<file path="config.mk">
export PLATFORM = asap7
export DESIGN_NAME = branch_target_buffer
export DESIGN_NICKNAME = d
export VERILOG_FILES = /design/src/rtl/branch_target_buffer.sv
export SDC_FILE = /design/constraint.sdc
export NUM_CORES = 1
export LEC_CHECK = 0
export ABC_AREA = 0
export BUFFER_PORTS_ARGS = -buffer_cell BUFx2_ASAP7_75t_R
export CORE_UTILIZATION = 50
export CORNER = TC
export CTS_BUF_LIST = BUFx4_ASAP7_75t_R BUFx8_ASAP7_75t_R BUFx16f_ASAP7_75t_R
export DETAILED_ROUTE_END_ITERATION = 12
export GPL_ROUTABILITY_DRIVEN = 0
export HOLD_SLACK_MARGIN = 6.0
export PLACE_DENSITY_LB_ADDON = 0.08
export SYNTH_ARGS = -nofsm -noshare
export SYNTH_HDL_FRONTEND = slang
export SYNTH_SLANG_ARGS = --single-unit
</file>
<file path="constraint.sdc">
# times in ps, capacitances in fF
create_clock -name CLK -period 560 [get_ports CLK]
set_input_delay 56 -clock CLK [delete_from_list [all_inputs] [get_ports CLK]]
set_output_delay 56 -clock CLK [all_outputs]
set_load 3 [all_outputs]
</file>
<file path="src/rtl/branch_target_buffer.sv">
// Direct-mapped branch target buffer with 2-bit saturating direction counters.
// Lookup is purely combinational; updates and allocation happen on the rising clock edge.
module branch_target_buffer #(
  parameter int unsigned ENTRIES = 8
) (
  input  logic        CLK,
  input  logic        nRST,
  input  logic [31:0] pc,
  output logic        predict_taken,
  output logic [31:0] predict_target,
  input  logic        update_en,
  input  logic [31:0] update_pc,
  input  logic        update_taken,
  input  logic [31:0] update_target,
  input  logic        clear
);

  localparam int unsigned IW = $clog2(ENTRIES);
  localparam int unsigned TW = 30 - IW;

  logic          valid_q  [ENTRIES];
  logic [TW-1:0] tag_q    [ENTRIES];
  logic [31:0]   target_q [ENTRIES];
  logic [1:0]    ctr_q    [ENTRIES];

  logic [IW-1:0] lk_idx;
  logic [IW-1:0] up_idx;
  logic [TW-1:0] lk_tag;
  logic [TW-1:0] up_tag;
  logic          lk_hit;
  logic          up_hit;
  logic [1:0]    ctr_upd;

  // Byte-offset bits of the update address carry no information for word-aligned branches.
  logic unused_update_pc;
  assign unused_update_pc = ^update_pc[1:0];

  assign lk_idx = pc[IW+1:2];
  assign lk_tag = pc[31:IW+2];
  assign up_idx = update_pc[IW+1:2];
  assign up_tag = update_pc[31:IW+2];

  assign lk_hit = valid_q[lk_idx] && (tag_q[lk_idx] == lk_tag);
  assign up_hit = valid_q[up_idx] && (tag_q[up_idx] == up_tag);

  always_comb begin
    ctr_upd = ctr_q[up_idx];
    if (update_taken) begin
      if (ctr_upd != 2'b11) ctr_upd = ctr_upd + 2'd1;
    end else begin
      if (ctr_upd != 2'b00) ctr_upd = ctr_upd - 2'd1;
    end
  end

  always_ff @(posedge CLK or negedge nRST) begin
    if (!nRST) begin
      for (int unsigned i = 0; i < ENTRIES; i++) begin
        valid_q[i]  <= 1'b0;
        tag_q[i]    <= '0;
        target_q[i] <= '0;
        ctr_q[i]    <= 2'b01;
      end
    end else if (clear) begin
      // Only valid bits drop; counters and targets are left as they were.
      for (int unsigned i = 0; i < ENTRIES; i++) begin
        valid_q[i] <= 1'b0;
      end
    end else if (update_en) begin
      if (up_hit) begin
        ctr_q[up_idx] <= ctr_upd;
        if (update_taken) target_q[up_idx] <= update_target;
      end else if (update_taken) begin
        valid_q[up_idx]  <= 1'b1;
        tag_q[up_idx]    <= up_tag;
        target_q[up_idx] <= update_target;
        ctr_q[up_idx]    <= 2'b10;
      end
    end
  end

  always_comb begin
    predict_taken  = lk_hit && ctr_q[lk_idx][1];
    predict_target = predict_taken ? target_q[lk_idx] : pc + 32'd4;
  end

endmodule

</file>
Yosys cells after proc, flatten, opt, wreduce, memory -nomap -nowiden
Index checks and enable logic that the tools add are counted.

Bits in registers: 496. Bits of input ports: 101. Output and inout port bits: 33. Logic and storage cells: 104.

$add $sub $neg: 3. Magnitude comparators: 3. Equality and inequality tests: 4. Muxes and demuxes: 42. Bitwise gates (word level): 8. Reductions and logical operators: 12.

Operators by type and width (number): 256-bit bitwise mux (1); 216-bit bitwise mux (1); 27-bit binary-select mux with 3-bit select (2); 27-bit two-way mux (5); 32-bit two-way mux (4); 32-bit binary-select mux with 3-bit select (1); 32-bit demux with 3-bit select (1); 27-bit demux with 3-bit select (1); 27-bit == test (2); 32-bit by 3-bit adder with 32-bit output (second input constant) (1); 16-bit two-way mux (2); 8-bit two-way mux (4); 16-bit bitwise mux (1); 2-bit two-way mux (8); 8-bit OR (2); 2-bit binary-select mux with 3-bit select (2); 3-bit AND reduction (3); 8-bit AND (1); 4-bit greater-or-equal comparator (second input constant) (2); 3-bit NOT with 4-bit output (2); 8-bit NOT (1); 2-bit nonzero test (4); 1-bit binary-select mux with 3-bit select (2); 2-bit demux with 3-bit select (1); other kinds (9) (18).

Depth between registers and ports, before layout
Gate-level depths: netlist of run 1.

Depth in word-level cells: 10. Mapped depth: 15. Depth with buffers taken out: 9.

Worst setup path before layout of run 1
No wires, ideal clock.

Kind: input-to-output. Start point: in pc[4]. End point: out predict_target[18]. Arrival: 467.8 ps. Data required time: 504.0 ps. Setup slack: 36.2 ps. Cell stages on the path: 13. Buffers on the path: 4. Cells stage by stage: BUFx3 INVx1 BUFx2 AND2x2 AO222x2 OA21x2 OR4x1 OR5x1 OR4x1 BUFx2 INVx2 BUFx2 AO21x1.

Longest elaborated chain between the ends: 8. Elaborated cells on any way between the ends: 18. Classes of those cells: add/sub (1); eq/ne (1); mux (13); bitwise (1); reduce/logical (2).

RTL lines: start, declared (line 8) `input logic [31:0] pc,`; 3-bit NOT with 4-bit output (implied by the code) (*) (line 43, 82); 27-bit binary-select mux with 3-bit select (line 43) `assign lk_hit = valid_q[lk_idx] && (tag_q[lk_idx] == lk_tag);`; 27-bit two-way mux (implied by the code) (2 in a row) (line 43); 27-bit == test (line 43); 1-bit logical AND (line 43); 1-bit logical AND (*) (line 82) `predict_taken = lk_hit && ctr_q[lk_idx][1];`; via predict_taken (line 9) `output logic predict_taken,`; 32-bit two-way mux (*) (line 83) `predict_target = predict_taken ? target_q[lk_idx] : pc + 32'd4;`; end, declared (line 10) `output logic [31:0] predict_target,`.

Mark *: on every way through the listed nets, which the timed path passes. The rest lies on a longest branch. The select of a mux whose other input is x is not followed.

Worst setup path in the final report of run 1
Start point: reg tag_q[51] (netlist bit). End point: out predict_target[30].

Longest elaborated chain between the ends: 7.

RTL lines: start, declared (line 22) `logic [TW-1:0] tag_q [ENTRIES];`; start signal, assigned by index (line 74) `tag_q[up_idx] <= up_tag;`; 27-bit binary-select mux with 3-bit select (line 43); 27-bit two-way mux (implied by the code) (2 in a row) (line 43); 27-bit == test (line 43); 1-bit logical AND (line 43); 1-bit logical AND (line 82); 32-bit two-way mux (line 83).

Every way passes these cells. The select of a mux whose other input is x is not followed.

==> metrics.yaml, run 1 <==
hp-class: "in2reg"
worstSetupStartpointType: "flop"
slew_headroom: 0.0726
rr_endpoint: "valid_q[5]$_DFFE_PN0P_"
yosys.area.top_type: "DFFASRHQNx1"
grt_pass1_vias: 31000
worstMarginPinSlew_ps: 297
arrival_ps: 561
yosys_warnings: 1
die_w_um: 32.0
io_pins: 134
insertedDiodeCount: 0
grt_pass1_wl_um: 19400
fp-row-count: 110
violations: "negative setup slack"
synth.most_common_cell: "AO21x1"
critPathCaptureType: "output pin"
clock_path_buffers: 3
die_height_um: 32.0
drt_wl_total_um: 13400
synth-seq-area-share: 0.418
wl_m2_um: 4780
reg2reg_slack_ps: 38
routed-via-count: 36500
finalPower_mw: 3.06
synthArstFlopShare: 1.00
nNetsFinal: 4272
via_per_inst: 8.17
min_from: "update_target[26]"
grt_setup_unrepaired: "true"
hold_viol: 0
cap_violations: 0
clock-sinks: 496
stdcell_area_um2: 519
min_to: "target_q[218]$_DFFE_PN0P_"
cp_max_fo: 6
synth_ff_type: "DFFASRHQNx1"
core_um2: 890
finalSetupViolCount: 33
wl_per_cell_um: 3.01
power_density_nw_per_um2: 5900
drive_gt1_frac: 0.283
grt_overflow: 0
layout_setup_ws_ps: -57.2
synth_commonest_cells: "AO21x1 (533), DFFASRHQNx1 (496), INVx1 (312)"
ant_nets: 0
dr_wl_m3_um: 6250
cts_tree: "built"
synthCells: 3400
critPathRequiredTime_ps: 504
irDropWorstVdd_uv: 3550
final-max-slew-violation-count: 0
place_area_um2: 492
grt_max_degree: 108
path_clk_slew_ps: 18
path_class: "reg2out"
numCtsBuffers: 30
synth_top_cell_area_share: 0.418
synth_area_leaders: "DFFASRHQNx1 (42%), AO21x1 (10%), NOR2x1 (5.3%), OA211x2 (5.3%), AND3x1 (5.2%)"
io_buffers: 131
cts_max_level: 1
avgSynthCellArea_um2: 0.132
start_util: 0.506
cts_root_buffer: "BUFx8"
skew_ps: 14.6
fillers: 5087
syn-cell-area_um2: 450
whs_ps: 10.8
synthDistinctLibCells: 46
clock_latency_ps: 108
final.min_clock_period_ps: 617
dr.pass1.iters: 7
fmax_mhz: 1620
track_usage: 0.153
timing.rr.start: "tag_q[66]$_DFFE_PN0P_"
hpwl_um: 8990
hold_depth: 4
run_status: "finished, violations left"
ys_ff_latch: 496
ff2ff_path_depth: 13
drtIter0Drc: 1121
die_area_um2: 1020
fin_crit_sh: 1.10
drc_errors: 0
p_leak_nw: 379
wl_m4_um: 2110
area.growth.synth_to_final_pct: 15.3
-- area by class of cell --
class / instances / area, um^2 / area share
clock buffer: 39 / 10.6 / 0.0205
clock inverter: 15 / 1.08 / 0.00208
inverter: 314 / 13.9 / 0.0269
multi-input combinational: 2308 / 227 / 0.437
sequential: 496 / 188 / 0.362
tap: 276 / 8.05 / 0.0155
tie: 496 / 21.7 / 0.0418
timing repair buffer: 525 / 48.6 / 0.0937
-- per-stage QoR --
| step | utilization | setup WS [ps] | instances | setup TNS, ps |
|---|---|---|---|---|
| detailed placement | 0.553 | -14.6 | 4247 | -211 |
| global route | 0.583 | -69.6 | 4469 | -2089 |
| floorplan | - | 36.2 | 3895 | 0 |
| global placement | 0.553 | -12.7 | 4247 | -166 |
| finish | 0.583 | -57.2 | 4469 | -1697 |
| CTS | 0.582 | -57.7 | 4462 | -1676 |
-- worst max-delay path, stage by stage, from the launching register on --
cell	delay, ps
DFFASRHQNx1	63
AND2x2	26
AO21x1	22
AO222x2	42
OR3x1	40
XNOR2x2	32
OR5x1	50
OR4x2	69
BUFx6f	31
INVx8	11
BUFx6f	19
AO21x1	22
BUFx3	23
-- repair_timing --
action / CTS / global route
hold buffers: 144 / 5
gates cloned: 5 / 0
setup endpoints to repair: 33 / 33
pin swaps: 15 / 10
hold endpoints to repair: 533 / 5
setup buffers: 12 / 2
-- kinds of logic after synthesis --
group / Yosys count / share of synthesized area
flops: 496 / 0.418
fa+ha+maj: 2 / 0.000583
xor+xnor: 38 / 0.0135
compound gates: 1081 / 0.250
simple gates: 1187 / 0.239
buf+inv: 595 / 0.0789
other cells: 1 / 0.0000972
-- sequential cells by signal, indices dropped and copies added (netlist names) --
register / flops
valid_q: 8
tag_q: 216
ctr_q: 16
target_q: 256
-- report_power, final --
| part | total (mW) | internal, mW | switching, mW |
|---|---|---|---|
| clock network | 0.800 | 0.407 | 0.392 |
| logic | 0.906 | 0.477 | 0.428 |
| registers | 1.36 | 1.18 | 0.174 |
-- placed cells by master (no fill, tap or decap), types with 6 or more instances in the layout --
cell / instances
AND2x2: 160
AND3x1: 268
AND4x1: 35
AND5x1: 16
AO21x1: 532
AO21x2: 54
AO221x1: 18
AO222x2: 14
AO22x1: 7
AOI211x1: 11
AOI21x1: 89
BUFx10: 7
BUFx16f: 28
BUFx2: 246
BUFx3: 183
BUFx6f: 83
BUFx8: 10
DFFASRHQNx1: 496
INVx1: 308
INVx2: 10
INVx3: 6
NAND2x1: 243
NAND2x2: 8
NOR2x1: 271
NOR3x1: 17
OA211x2: 203
OA21x2: 64
OA22x2: 9
OAI21x1: 53
OR2x2: 28
OR3x1: 97
OR4x1: 23
OR5x1: 12
TIEHIx1: 496
XNOR2x2: 20
XOR2x2: 18
-- metal layers --
metal | global-route usage | vias up
M1 | - | 12700
M2 | 0.391 | 20400
M3 | 0.298 | 3154
M4 | 0.0420 | 227
M5 | 0.0218 | 2
M6 | 0 | 0
M7 | 0 | -
-- worst max path at each step --
stage,endpoint,startpoint,cells after the start
4_1_cts,predict_target[4],tag_q[14]$_DFFE_PN0P_,11
3_5_place_dp,predict_target[15],pc[3],14
5_1_grt,predict_target[4],tag_q[51]$_DFFE_PN0P_,11
2_1_floorplan,predict_target[18],pc[4],13
6_report,predict_target[30],tag_q[51]$_DFFE_PN0P_,12
3_3_place_gp,predict_target[15],pc[3],14
Power figures use the tool's default switching activity.
==> run 2, diff against run 1 <==
--- a/config.mk
+++ b/config.mk
@@ -9,11 +9,11 @@
 export BUFFER_PORTS_ARGS = -buffer_cell BUFx2_ASAP7_75t_R
 export CORE_UTILIZATION = 50
 export CORNER = TC
-export CTS_BUF_LIST = BUFx4_ASAP7_75t_R BUFx8_ASAP7_75t_R BUFx16f_ASAP7_75t_R
 export DETAILED_ROUTE_END_ITERATION = 12
 export GPL_ROUTABILITY_DRIVEN = 0
 export HOLD_SLACK_MARGIN = 6.0
 export PLACE_DENSITY_LB_ADDON = 0.08
+export REMOVE_ABC_BUFFERS = 1
 export SYNTH_ARGS = -nofsm -noshare
 export SYNTH_HDL_FRONTEND = slang
 export SYNTH_SLANG_ARGS = --single-unit
==> metrics.yaml, run 2 (synthesized netlist as in run 1, its figures left out) <==
cts_root_buffer: "BUFx8"  # unchanged
critPathRequiredTime_ps: 504  # about the same
multiInputGateArea_um2: 227  # about the same
io_pins: 134  # unchanged
whs_ps: 10.3  # was 10.8 ps
worst-path-buf-inv: 3  # was 4
critPathCaptureType: "output pin"  # unchanged
run_status: "finished, violations left"  # unchanged
critPathSlowestCell: "DFFASRHQNx1"  # was OR4x2
largest_reg_flops: 256  # unchanged
die_height_um: 32.0  # unchanged
fmax_mhz: 1580  # was 1620 MHz
clock_path_buffers: 3  # unchanged
fp-row-count: 110  # unchanged
irDropWorstVdd_uv: 3160  # was 3550 uV
core_um2: 890  # unchanged
critical_path.cell_chain: "NAND2x1 -> OA211x2 -> OA211x2 -> OR4x1 -> OR5x1 -> OR5x1 -> OR4x1 -> BUFx6f -> BUFx6f -> AND2x2 -> AO21x1 -> BUFx3"  # was AND2x2 -> AO21x1 -> AO222x2 -> OR3x1 -> XNOR2x2 -> OR5x1 -> OR4x2 -> BUFx6f -> INVx8 -> BUFx6f -> AO21x1 -> BUFx3
fin_crit_sh: 1.13  # was 1.10
slew_headroom: 0.0845  # was 0.0726
drtIter0Drc: 997  # was 1,121
final_cells: 4457  # was 4,469
reg.largest.list: "target_q (256), tag_q (216), ctr_q (16)"  # unchanged
layout_setup_ws_ps: -71.1  # was -57.2 ps
drt_wl_total_um: 13500  # was 13,400 um
skew_ps: 16.2  # was 14.6 ps
routed-via-count: 36600  # was 36,500
grt_pass1_vias: 30700  # was 31,000
grt_max_degree: 118  # was 108
grt_overflow: 0  # unchanged
final_common_cell: "AO21x1"  # unchanged
drive_gt1_frac: 0.280  # was 0.283
track_usage: 0.153  # about the same
critPathTopFamily: "simple AND/OR/NAND/NOR gates"  # unchanged
finalSetupViolCount: 33  # unchanged
finalPower_mw: 3.08  # was 3.06 mW
area.growth.synth_to_final_pct: 15.1  # was 15.3%
drc_errors: 0  # unchanged
violations: "negative setup slack"  # unchanged
hpwl_um: 9000  # was 8990 um
cap_violations: 0  # unchanged
regMostFlops: "target_q"  # unchanged
start_util: 0.506  # unchanged
placed_cells: 4232  # was 4,247
dp_slack_ps: -11.5  # was -14.6 ps
nNetsFinal: 4261  # was 4,272
grt_pass1_wl_um: 19300  # was 19,400 um
ant_nets: 0  # unchanged
wl_m4_um: 1830  # was 2110 um
wl_per_cell_um: 3.04  # was 3.01 um
numCtsBuffers: 29  # was 30
die_w_um: 32.0  # unchanged
grt_setup_unrepaired: "true"  # unchanged
dr_wl_m3_um: 6690  # was 6250 um
dr.pass1.iters: 4  # was 7
path_class: "reg2out"  # unchanged
cts_tree: "built"  # unchanged
via_per_inst: 8.21  # was 8.17
clock_latency_ps: 111  # was 108 ps
final-max-slew-violation-count: 0  # unchanged
final.min_clock_period_ps: 631  # was 617 ps
insertedDiodeCount: 0  # unchanged
fillers: 5075  # was 5,087
io_buffers: 131  # unchanged
p_leak_nw: 377  # was 379 nW
mostFrequentLayoutCells: "AO21x1 (533), DFFASRHQNx1 (496), TIEHIx1 (496), INVx1 (308), NOR2x1 (271)"  # was AO21x1 (532), DFFASRHQNx1 (496), TIEHIx1 (496), INVx1 (308), NOR2x1 (271)
hp-class: "in2reg"  # unchanged
hold_viol: 0  # unchanged
stdcell_area_um2: 518  # was 519 um^2
slowest_delay_ps: 77  # was 69 ps
die_area_um2: 1020  # unchanged
worstSetupStartpointType: "flop"  # unchanged
worstMarginPinSlew_ps: 293  # was 297 ps
cp_max_fo: 9  # was 6
clock-sinks: 496  # unchanged
cts_max_level: 1  # unchanged
arrival_ps: 575  # was 561 ps
place_area_um2: 491  # was 492 um^2
path_clk_slew_ps: 22  # was 18 ps
wl_m2_um: 4680  # was 4780 um
seq_area_um2: 188  # unchanged
power_density_nw_per_um2: 5960  # was 5900 nW/um^2
-- run 2: cell count changes in the layout (fill, tap and decap cells not counted), moves of 4 or more --
cell    change
BUFx2      +20
BUFx3      -20
BUFx10      +6
INVx2       -6
BUFx4       -4
-- run 2: power by group --
| part | internal [mW] | switching (mW) | leakage, nW |
|---|---|---|---|
| Combinational | 0.474 | 0.427 | 271 |
| Sequential | 1.18 | 0.178 | 87.5 |
| Clock | 0.431 | 0.391 | 18.5 |
| Total | 2.09 | 0.996 | 377 |
-- run 2: routing by layer --
| metal | global-route usage | share of wire | vias up |
|---|---|---|---|
| M1 | - | - | 12700 |
| M2 | 0.372 | 0.35 | 20700 |
| M3 | 0.317 | 0.49 | 2962 |
| M4 | 0.0335 | 0.13 | 241 |
| M5 | 0.0259 | 0.025 | 2 |
| M6 | 0 | 0 | 0 |
| M7 | 0 | 0 | - |
-- run 2: stage by stage --
step	utilization	setup TNS, ps
after floorplan	-	-85520
after global placement	0.552	-259
after detailed placement	0.552	-223
after CTS	0.580	-2301
after global routing	0.582	-2412
final	0.582	-2122
-- run 2: timing repair --
action                                  in CTS  in global routing
resized for setup                           37                  2
setup buffers                                3                  8
endpoints found under the hold margin      489                  6
pin swaps                                    3                  3
endpoints found under the setup margin      33                 33
gates cloned                                 1                  0
hold buffers                               157                  4
-- run 2: area by class of cell --
cell class | instances | area share
timing repair buffer | 515 | 0.0916
clock inverter | 8 | 0.00191
tie | 496 | 0.0419
sequential | 496 | 0.363
tap | 276 | 0.0155
inverter | 314 | 0.0267
clock buffer | 44 | 0.0218
multi-input combinational | 2308 | 0.437
-- run 2: tightest hold or removal path: cells and delay by family --
kind | cells | cell delay, ps
compound gates | 1 | 19
buf+inv | 2 | 42
simple gates | 1 | 19
-- run 2: final timing paths --
| kind | from | end | slack [ps] | depth (start not counted) |
|---|---|---|---|---|
| max | tag_q[14]$_DFFE_PN0P_ | predict_target[21] | -71 | 12 |
| min | update_pc[14] | tag_q[36]$_DFFE_PN0P_ | 10 | 4 |
| max reg2reg | tag_q[12]$_DFFE_PN0P_ | tag_q[163]$_DFFE_PN0P_ | 39 | 11 |
| min reg2reg | tag_q[127]$_DFFE_PN0P_ | tag_q[127]$_DFFE_PN0P_ | 62 | 1 |
| max in group asynchronous | nRST | ctr_q[12]$_DFFE_PN1P_ | 393 | 5 |
| min in group asynchronous | nRST | tag_q[20]$_DFFE_PN0P_ | 22 | 5 |
==> run 3, diff against run 2 <==
--- a/config.mk
+++ b/config.mk
@@ -6,13 +6,13 @@
 export NUM_CORES = 1
 export LEC_CHECK = 0
 export ABC_AREA = 0
-export BUFFER_PORTS_ARGS = -buffer_cell BUFx2_ASAP7_75t_R
+export BUFFER_PORTS_ARGS = -buffer_cell BUFx4_ASAP7_75t_R
 export CORE_UTILIZATION = 50
 export CORNER = TC
 export DETAILED_ROUTE_END_ITERATION = 12
 export GPL_ROUTABILITY_DRIVEN = 0
 export HOLD_SLACK_MARGIN = 6.0
-export PLACE_DENSITY_LB_ADDON = 0.08
+export PLACE_DENSITY = 0.7
 export REMOVE_ABC_BUFFERS = 1
 export SYNTH_ARGS = -nofsm -noshare
 export SYNTH_HDL_FRONTEND = slang
==> metrics.yaml, run 3 (synthesized netlist as in run 1, its figures left out) <==
run_status: "finished, violations left"  # unchanged
violations: "negative setup slack"  # unchanged
final_common_cell: "AO21x1"  # unchanged
start_util: 0.506  # unchanged
clock_path_buffers: 3  # unchanged
io_pins: 134  # unchanged
via_per_inst: 8.16  # was 8.21
worstMarginPinSlew_ps: 258  # was 293 ps
grt_overflow: 0  # unchanged
critPathCaptureType: "output pin"  # unchanged
ant_nets: 0  # unchanged
arrival_ps: 564  # was 575 ps
hold_depth: 4  # unchanged
insertedDiodeCount: 0  # unchanged
nNetsFinal: 4245  # was 4,261
final.min_clock_period_ps: 620  # was 631 ps
hold_viol: 0  # unchanged
grt_pass1_vias: 31500  # was 30,700
fin_tns_setup_ps: -1647  # was -2122 ps
die_area_um2: 1020  # unchanged
worstSetupStartpointType: "flop"  # unchanged
die_w_um: 32.0  # unchanged
largest_reg_flops: 256  # unchanged
fmax_mhz: 1610  # was 1580 MHz
grt_max_degree: 115  # was 118
drt_wl_total_um: 13000  # was 13,500 um
ff2ff_path_depth: 11  # unchanged
hpwl_um: 8800  # was 9000 um
cts_max_level: 1  # unchanged
finalPower_mw: 3.08  # about the same
critPathSlowestCell: "DFFASRHQNx1"  # unchanged
fp-row-count: 110  # unchanged
slowest_delay_ps: 69  # was 77 ps
clock_latency_ps: 106  # was 111 ps
wl_per_cell_um: 2.92  # was 3.04 um
p_leak_nw: 386  # was 377 nW
dr.pass1.iters: 4  # unchanged
io_buffers: 131  # unchanged
drive_gt1_frac: 0.278  # was 0.280
drc_errors: 0  # unchanged
cp_max_fo: 8  # was 9
slew_headroom: 0.194  # was 0.0845
drtIter0Drc: 1012  # was 997
reg.largest.list: "target_q (256), tag_q (216), ctr_q (16)"  # unchanged
path_class: "reg2out"  # unchanged
fin_util: 0.586  # was 0.582
final-max-slew-violation-count: 0  # unchanged
hp-class: "in2reg"  # unchanged
core_um2: 890  # unchanged
irDropWorstVdd_uv: 3190  # was 3160 uV
fin_crit_sh: 1.11  # was 1.13
power_density_nw_per_um2: 5910  # was 5960 nW/um^2
layout_setup_ws_ps: -60.5  # was -71.1 ps
area.growth.synth_to_final_pct: 15.9  # was 15.1%
finalSetupViolCount: 33  # unchanged
clock-sinks: 496  # unchanged
numCtsBuffers: 28  # was 29
path_clk_slew_ps: 19  # was 22 ps
critPathRequiredTime_ps: 504  # about the same
cts_root_buffer: "BUFx8"  # unchanged
track_usage: 0.147  # was 0.153
die_height_um: 32.0  # unchanged
cap_violations: 0  # unchanged
routed-via-count: 36200  # was 36,600
cts_tree: "built"  # unchanged
critical_path.cell_chain: "AND2x2 -> AO21x1 -> AO22x2 -> OA21x2 -> OR4x1 -> OR5x1 -> OR4x2 -> BUFx6f -> BUFx6f -> AND2x2 -> AO21x1 -> BUFx4"  # was NAND2x1 -> OA211x2 -> OA211x2 -> OR4x1 -> OR5x1 -> OR5x1 -> OR4x1 -> BUFx6f -> BUFx6f -> AND2x2 -> AO21x1 -> BUFx3
mostFrequentLayoutCells: "AO21x1 (532), DFFASRHQNx1 (496), TIEHIx1 (496), INVx1 (308), NOR2x1 (270)"  # was AO21x1 (533), DFFASRHQNx1 (496), TIEHIx1 (496), INVx1 (308), NOR2x1 (271)
grt_pass1_wl_um: 18900  # was 19,300 um
regMostFlops: "target_q"  # unchanged
grt_setup_unrepaired: "true"  # unchanged
skew_ps: 13.1  # was 16.2 ps
-- run 3: cell count changes in the layout (fill, tap and decap cells not counted), moves of 2 or more --
| cell | previous run | this run |
|---|---|---|
| BUFx4 | 0 | 103 |
| INVx3 | 7 | 2 |
| BUFx12f | 0 | 2 |
| BUFx8 | 8 | 10 |
| BUFx2 | 266 | 121 |
| BUFx6f | 81 | 98 |
| BUFx10 | 13 | 11 |
| BUFx3 | 163 | 173 |
-- run 3: layout make-up --
cell class	count	area, um^2
well taps	276	8.05
clock buffers	45	11.2
fillers	5012	368
tie cells	496	21.7
inverters	314	13.9
clock inverters	6	1.31
multi-input cells	2308	227
flip-flops and latches	496	188
repair buffers	500	50.8
-- run 3: path summary, 6_finish.rpt --
kind,endpoint,from,slack (ps)
worst max-delay path,predict_target[30],tag_q[130]$_DFFE_PN0P_,-60
worst min-delay path,tag_q[215]$_DFFE_PN0P_,update_pc[31],12
worst max register to register,tag_q[121]$_DFFE_PN0P_,tag_q[75]$_DFFE_PN0P_,38
worst min register to register,valid_q[1]$_DFFE_PN0P_,valid_q[1]$_DFFE_PN0P_,61
max in group asynchronous,ctr_q[3]$_DFFE_PN0P_,nRST,436
min in group asynchronous,target_q[202]$_DFFE_PN0P_,nRST,27
-- run 3: timing repair --
action | in CTS | in global routing
pin swaps | 11 | 5
endpoints found under the setup margin | 33 | 33
gates cloned | 2 | 1
setup buffers | 14 | 7
hold buffers | 113 | 4
endpoints found under the hold margin | 534 | 5
-- run 3: through the flow --
stage	instances	cell area (um^2)	hold WS (ps)	setup slack (ps)
after floorplan	3614	450	29.3	-358
after global placement	4249	496	59.0	-18.6
after detailed placement	4249	496	61.2	-16.9
after CTS	4429	521	6.13	-60.7
after global routing	4441	522	6.04	-72.1
final	4441	522	11.9	-60.5
-- run 3: worst max-delay path, delay by kind of cell (launching register included) --
family                 cells  cell delay, ps
flip-flops                 1              69
AO/OA/AOI/OAI              4             113
buffers and inverters      3              73
AND/OR/NAND/NOR            5             194
-- run 3: power by group --
group          leakage (nW)  switching, mW  internal, mW  total, mW
clock network          18.1          0.386         0.424      0.810
logic                   280          0.424         0.483      0.907
registers              87.5          0.182          1.18       1.36
total                   386          0.992          2.09       3.08
-- run 3: routing by layer --
| metal | vias to the layer above | track usage | wire length (um) |
|---|---|---|---|
| M6 | 0 | 0 | 9 |
| M1 | 12700 | - | - |
| M5 | 7 | 0.0312 | 453 |
| M2 | 20100 | 0.357 | 4280 |
| M3 | 3204 | 0.301 | 6280 |
| M7 | - | 0 | 0 |
| M4 | 282 | 0.0336 | 1950 |
